--- src/rtl/fc_pkg.sv ---
// -----------------------------------------------------------------------------
// fc_pkg
// Shared types for the fully-connected layer wrappers.
//   act_t        : one activation value at the default layer width
//   bank_state_t : per-bank life cycle of a staging bank
//   bank_state() : maps a bank's full/filling flags onto bank_state_t
// -----------------------------------------------------------------------------
package fc_pkg;

  localparam int ACT_W = 8;

  typedef logic [ACT_W-1:0] act_t;

  typedef enum logic [1:0] {
    EMPTY   = 2'd0,
    FILLING = 2'd1,
    FULL    = 2'd2
  } bank_state_t;

  // FULL wins over FILLING: a bank holding a frame is never written.
  function automatic bank_state_t bank_state(input logic full, input logic filling);
    if (full) begin
      return FULL;
    end else if (filling) begin
      return FILLING;
    end
    return EMPTY;
  endfunction

endpackage

--- src/rtl/fc_act_bank.sv ---
// -----------------------------------------------------------------------------
// fc_act_bank
// One IN x WIDTH activation register bank. Written one entry per cycle,
// read as a full parallel vector.
// Ports:
//   clk, rst  : clock, asynchronous active-high reset (clears every entry)
//   i_we      : write enable for this cycle
//   i_idx     : entry to write
//   i_data    : value to write
//   o_vec     : all IN entries, unpacked, index 0 first
// -----------------------------------------------------------------------------
module fc_act_bank
  import fc_pkg::*;
#(
  parameter int WIDTH = 8,
  parameter int IN    = 128,
  parameter int IDX_W = (IN > 1) ? $clog2(IN) : 1
) (
  input  logic             clk,
  input  logic             rst,
  input  logic             i_we,
  input  logic [IDX_W-1:0] i_idx,
  input  logic [WIDTH-1:0] i_data,
  output logic [WIDTH-1:0] o_vec [0:IN-1]
);

  logic [WIDTH-1:0] r_mem [0:IN-1];

  always_ff @(posedge clk or posedge rst) begin
    if (rst) begin
      for (int i = 0; i < IN; i++) begin
        r_mem[i] <= '0;
      end
    end else if (i_we) begin
      r_mem[i_idx] <= i_data;
    end
  end

  always_comb begin
    for (int i = 0; i < IN; i++) begin
      o_vec[i] = r_mem[i];
    end
  end

endmodule

--- src/rtl/fc_act_buffer.sv ---
// -----------------------------------------------------------------------------
// fc_act_buffer
// Double-banked input staging buffer for a fully-connected layer. Serial
// activations are collected into one bank while the other bank is held
// stable on x for the layer. Frames whose length disagrees with s_last are
// dropped and counted.
// Ports:
//   clk, rst        : clock, asynchronous active-high reset
//   s_valid/s_ready : input beat handshake
//   s_data, s_last  : activation value, final-beat marker
//   m_valid/m_ready : frame handshake; m_ready releases the presented frame
//   x               : IN-entry activation vector from the read bank
//   err_len         : one-cycle pulse after a frame is dropped
//   drop_cnt        : saturating dropped-frame count
//   dbg_bank_state  : {bank1, bank0} bank_state_t, for observation only
//
// Handshake: a transfer happens on a rising edge where valid && ready are
// both high. The producer holds its payload until that edge. s_ready comes
// from registered state only (no path from m_ready); x is frozen while
// m_valid && !m_ready and is meaningless while m_valid is low.
// -----------------------------------------------------------------------------
module fc_act_buffer
  import fc_pkg::*;
#(
  parameter int WIDTH = 8,
  parameter int IN    = 128,
  parameter int CNT_W = 8
) (
  input  logic             clk,
  input  logic             rst,
  input  logic             s_valid,
  output logic             s_ready,
  input  logic [WIDTH-1:0] s_data,
  input  logic             s_last,
  output logic             m_valid,
  input  logic             m_ready,
  output logic [WIDTH-1:0] x [0:IN-1],
  output logic             err_len,
  output logic [CNT_W-1:0] drop_cnt,
  output logic [3:0]       dbg_bank_state
);

  localparam int IDX_W = (IN > 1) ? $clog2(IN) : 1;
  localparam logic [IDX_W-1:0] LAST_IDX = IDX_W'(IN - 1);

  // Registered state
  logic [IDX_W-1:0] r_idx;
  logic             r_wr_sel;
  logic             r_rd_sel;
  logic [1:0]       r_full;
  logic             r_err;
  logic [CNT_W-1:0] r_drop_cnt;

  // Next-state
  logic [IDX_W-1:0] w_idx_nxt;
  logic             w_wr_sel_nxt;
  logic             w_rd_sel_nxt;
  logic [1:0]       w_full_nxt;
  logic             w_err_nxt;
  logic [CNT_W-1:0] w_drop_nxt;

  logic             w_accept;
  logic             w_release;
  logic             w_at_end;
  logic             w_we0;
  logic             w_we1;
  logic [WIDTH-1:0] w_vec0 [0:IN-1];
  logic [WIDTH-1:0] w_vec1 [0:IN-1];
  bank_state_t      w_st0;
  bank_state_t      w_st1;

  assign s_ready   = !r_full[r_wr_sel];
  assign m_valid   = r_full[r_rd_sel];
  assign err_len   = r_err;
  assign drop_cnt  = r_drop_cnt;

  assign w_accept  = s_valid && s_ready;
  assign w_release = m_valid && m_ready;
  assign w_at_end  = (r_idx == LAST_IDX);

  // Every accepted beat is written, including beats of a frame that later
  // turns out malformed; the bank is simply not marked full in that case.
  assign w_we0 = w_accept && !r_wr_sel;
  assign w_we1 = w_accept &&  r_wr_sel;

  fc_act_bank #(.WIDTH(WIDTH), .IN(IN), .IDX_W(IDX_W)) u_bank0 (
    .clk    (clk),
    .rst    (rst),
    .i_we   (w_we0),
    .i_idx  (r_idx),
    .i_data (s_data),
    .o_vec  (w_vec0)
  );

  fc_act_bank #(.WIDTH(WIDTH), .IN(IN), .IDX_W(IDX_W)) u_bank1 (
    .clk    (clk),
    .rst    (rst),
    .i_we   (w_we1),
    .i_idx  (r_idx),
    .i_data (s_data),
    .o_vec  (w_vec1)
  );

  // Control next-state. A completion and a release in one cycle always hit
  // different banks: completion needs full[wr_sel]==0, release needs
  // full[rd_sel]==1, so both updates to w_full_nxt can be applied.
  always_comb begin
    w_idx_nxt    = r_idx;
    w_wr_sel_nxt = r_wr_sel;
    w_rd_sel_nxt = r_rd_sel;
    w_full_nxt   = r_full;
    w_err_nxt    = 1'b0;
    w_drop_nxt   = r_drop_cnt;

    if (w_accept) begin
      if (w_at_end && s_last) begin
        w_full_nxt[r_wr_sel] = 1'b1;
        w_wr_sel_nxt         = !r_wr_sel;
        w_idx_nxt            = '0;
      end else if (w_at_end || s_last) begin
        // Early s_last or missing s_last: restart the same bank.
        w_idx_nxt = '0;
        w_err_nxt = 1'b1;
        if (r_drop_cnt != {CNT_W{1'b1}}) begin
          w_drop_nxt = r_drop_cnt + 1'b1;
        end
      end else begin
        w_idx_nxt = r_idx + 1'b1;
      end
    end

    if (w_release) begin
      w_full_nxt[r_rd_sel] = 1'b0;
      w_rd_sel_nxt         = !r_rd_sel;
    end
  end

  always_ff @(posedge clk or posedge rst) begin
    if (rst) begin
      r_idx      <= '0;
      r_wr_sel   <= 1'b0;
      r_rd_sel   <= 1'b0;
      r_full     <= 2'b00;
      r_err      <= 1'b0;
      r_drop_cnt <= '0;
    end else begin
      r_idx      <= w_idx_nxt;
      r_wr_sel   <= w_wr_sel_nxt;
      r_rd_sel   <= w_rd_sel_nxt;
      r_full     <= w_full_nxt;
      r_err      <= w_err_nxt;
      r_drop_cnt <= w_drop_nxt;
    end
  end

  // Present the read bank.
  always_comb begin
    for (int k = 0; k < IN; k++) begin
      x[k] = r_rd_sel ? w_vec1[k] : w_vec0[k];
    end
  end

  // A bank is FILLING once the write bank has taken at least one beat.
  always_comb begin
    w_st0 = bank_state(r_full[0], !r_wr_sel && (r_idx != '0));
    w_st1 = bank_state(r_full[1],  r_wr_sel && (r_idx != '0));
    dbg_bank_state = {w_st1, w_st0};
  end

endmodule
--- config.mk ---
export PLATFORM = asap7
export DESIGN_NAME = fc_act_buffer
export DESIGN_NICKNAME = d
export VERILOG_FILES = /design/src/rtl/fc_pkg.sv /design/src/rtl/fc_act_bank.sv /design/src/rtl/fc_act_buffer.sv
export SDC_FILE = /design/constraint.sdc
export NUM_CORES = 2
export LEC_CHECK = 0
export BUFFER_PORTS_ARGS = -buffer_cell BUFx2_ASAP7_75t_R
export CAP_MARGIN = 15
export CORE_MARGIN = 1
export CORE_UTILIZATION = 50
export CORNER = TC
export CTS_BUF_LIST = BUFx8_ASAP7_75t_R
export DETAILED_ROUTE_END_ITERATION = 8
export PLACE_DENSITY = 0.75
export SLEW_MARGIN = 10
export SYNTH_ARGS = -nofsm -noshare
export SYNTH_HDL_FRONTEND = slang
export SYNTH_HIERARCHICAL = 1
export SYNTH_MINIMUM_KEEP_SIZE = 0
export SYNTH_SLANG_ARGS = --single-unit
--- constraint.sdc ---
# times in ps, capacitances in fF
create_clock -name clk -period 6520 [get_ports clk]
set_clock_uncertainty 20 [all_clocks]
set_input_delay 978 -clock clk [delete_from_list [all_inputs] [get_ports clk]]
set_output_delay 978 -clock clk [all_outputs]
set_load 1 [all_outputs]
==> impl_results.md <==
* Chip Width at 57.94 um
* CTS Buffer Depth at 4
* Setup Fix Bufs, Post-CTS at 0
* Post-Syn Area at 1565 um^2
* PwrDens at 432.9 nW/um^2
* Max-cap check violation count at 0
* FMAX at 522.1 MHz
* Sw power at 238.5 uW
* Worst hold path class: reg2reg
* DR WL/cell at 3.007 um
* Peak supply drop at 0.0002670 V
* Largest net degree at the start of global routing at 155
* Largest stage delay, worst path at 134 ps
* Actual slew at the worst max-slew pin at 289.7 ps
* Aggregate global routing overflow at 0
* DP HPWL at 29190 um
* Final number of max-transition violations at 0
* Internal at 519.8 uW
* Count of boundary I/O pins at 1052
* Switching Fraction at 31.38%
* Chip Height at 57.94 um
* Setup WS post-layout at 4605 ps
* Number of global-route vias before repair at 99020
* Post-synthesis sequential area ratio at 50.10%
* N_diodes at 0
* Final Hold Vio Count at 0
* RSZ-0062 raised after global routing: no
* CP required at 5522 ps
* Setup violators final at 0
* Crit path kind: reg2out
* Root Buffer: BUFx8
* Port bufs at 1051
* CP endpoint kind: output port
* Share of cells above drive strength 1 at 32.92%
* Async S/R FF share, synth at 100.0%
* Area grow syn2layout at 12.18%
* CP Max Fanout at 82
* Critical-path cell list: INVx4, BUFx3, BUFx6f, BUFx3, BUFx3, AO21x1, BUFx2
* Syn avg cell area at 0.1337 um^2
* Overall routing resource usage at 15.52%
* H-tree depth at 4
* Pre-antenna DRT Iters at 4
* Gate power share at 20.3%
* Dpl ws at 4804 ps
* Critical Path AT at 917 ps
* Pleak at 1.538 uW
* Remaining DRCs at 0
* Mapped Cells at 11700
* Post_cts resized at 0
* Minimum clock period at 1915 ps
* Cts hold-fix bufs at 0
* Clock latency on the worst-skew pair at 134 ps
* Core area at 3109 um^2
* Fin Setup TNS at 0 ps
* Gpl congestion at 0.6084
* Synth Register Bits at 2068
* Slew HR at 9.471%
* Most common cell after layout, fill and taps aside: INVx1
* WL final at 45250 um
* Status: finished clean
* Crit path top cell by count: BUFx3
* CTS tree: built
* Num CTS Buffers at 243
* Via Count at 118100
* Main synth FF type: DFFASRHQNx1
* Vias/cell at 7.845
* Clk pwr share at 41.9%
* First-pass GRT wire length at 64020 um
* DRT iter0 DRCs at 2977
* Full die area at 3357 um^2
* Crit path launch type: register
* CTS clk-pin slew, worst paths at 16 ps
* Nets at 14240
* Tcrit/Tclk final at 29.37%
* Commonest cells after routing, fill and taps aside: INVx1, DFFASRHQNx1, TIEHIx1
* Slowest cell on crit path: DFFASRHQNx1
* Cell variety after synth at 32
* Starting Density at 50.34%
* Synth Warn # at 34
* Routed Antenna Nets at 0
* Clock sinks at 2068
* Row count at 206
* Seq pwr share at 37.8%
==> cell usage after synthesis (34+ instances only) <==
cell type | n | area, um^2
INVx1 | 2087 | 91.29
DFFASRHQNx1 | 2068 | 783.9
OA21x2 | 2056 | 209.8
OR3x1 | 1411 | 123.4
AO21x1 | 1030 | 90.10
AND2x2 | 1027 | 89.84
BUFx2 | 776 | 56.57
NAND2x1 | 684 | 59.84
BUFx3 | 172 | 15.05
NOR2x1 | 130 | 11.37
OR5x1 | 63 | 7.348
NOR2x2 | 44 | 6.415
OR4x1 | 38 | 3.878
BUFx6f | 34 | 4.957
==> cells by family (layout without fill, tap and decap cells) <==
kind of cell | count (synthesis) | count (layout) | synth area share, %
xor gates and xnor gates | 4 | 4 | 0.04473
AOI/OAI and AO/OA | 3097 | 3097 | 19.26
buffers and inverters | 3096 | 3760 | 11.06
and+or+nand+nor | 3432 | 3432 | 19.53
DFF | 2068 | 2068 | 50.10
other | 3 | 2068 | 0.008386
==> power groups by stage <==
| stage | Sequential, uW | Clock (uW) | Combinational, uW |
|---|---|---|---|
| 6_report | 287 | 318 | 155 |
| 5_1_grt | 288 | 330 | 161 |
| 4_1_cts | 287 | 317 | 153 |
| 3_5_place_dp | 293 | 0 | 152 |
| 3_3_place_gp | 293 | 0 | 152 |
| 2_1_floorplan | 302 | 0 | 110 |
==> registers in the layout, indices dropped and copies added (netlist names) <==
name	count
r_full	2
u_bank1/o_vec	1024
r_idx	7
err_len	1
u_bank0/o_vec	1024
r_wr_sel	1
drop_cnt	8
r_rd_sel	1
==> routing by layer <==
| layer | vias up | wire (um) | track usage (%) |
|---|---|---|---|
| M7 | - | 3 | 0 |
| M6 | 2 | 22 | 0.03301 |
| M5 | 24 | 1475 | 3.074 |
| M4 | 1272 | 7463 | 6.528 |
| M3 | 11210 | 21550 | 30.62 |
| M2 | 65580 | 14740 | 36.46 |
| M1 | 39980 | - | - |
==> path summary, 6_finish.rpt <==
kind | startpoint | slack (ps) | endpoint | cells after the start
max in group asynchronous | rst | 5050 | u_bank0/o_vec[593]$_DFFE_PP0P_ | 6
setup reg to reg | r_idx[0]$_DFFE_PP0P_ | 5805 | u_bank0/o_vec[484]$_DFFE_PP0P_ | 9
min in group asynchronous | rst | 857 | u_bank1/o_vec[982]$_DFFE_PP0P_ | 2
hold / removal | drop_cnt[7]$_DFFE_PP0P_ | 41 | drop_cnt[7]$_DFFE_PP0P_ | 1
hold reg to reg | drop_cnt[7]$_DFFE_PP0P_ | 41 | drop_cnt[7]$_DFFE_PP0P_ | 1
setup / recovery | r_rd_sel$_DFFE_PP0P_ | 4605 | x[61] | 7
==> metrics by stage <==
stage	std cells	hold slack, ps	cell area (um^2)	power, uW	utilization, %
finish	15050	40.58	1755	759.8	56.46
global route	15050	41.73	1755	778.8	56.46
CTS	15040	40.94	1751	756.7	56.32
detailed placement	14590	41.18	1685	445.0	54.21
global placement	14590	40.77	1685	444.8	54.21
floorplan	13770	36.60	1655	412.7	-
==> cell type report <==
type / count / area [um^2]
tie cells: 2068 / 90.45
clock inverters: 111 / 6.459
multi-input cells: 6533 / 607.6
inverters: 2092 / 91.71
repair buffers: 1220 / 98.05
well taps: 620 / 18.08
flip-flops and latches: 2068 / 783.9
clock buffers: 337 / 58.96
fillers: 16360 / 1353
==> worst max-delay path: cells and delay by family (launching register included) <==
| family | cells | cell delay (ps) |
|---|---|---|
| buffers and inverters | 6 | 450 |
| DFF | 1 | 134 |
| AOI/OAI and AO/OA | 1 | 36 |
No activity file was read; power rests on OpenSTA's default activity.
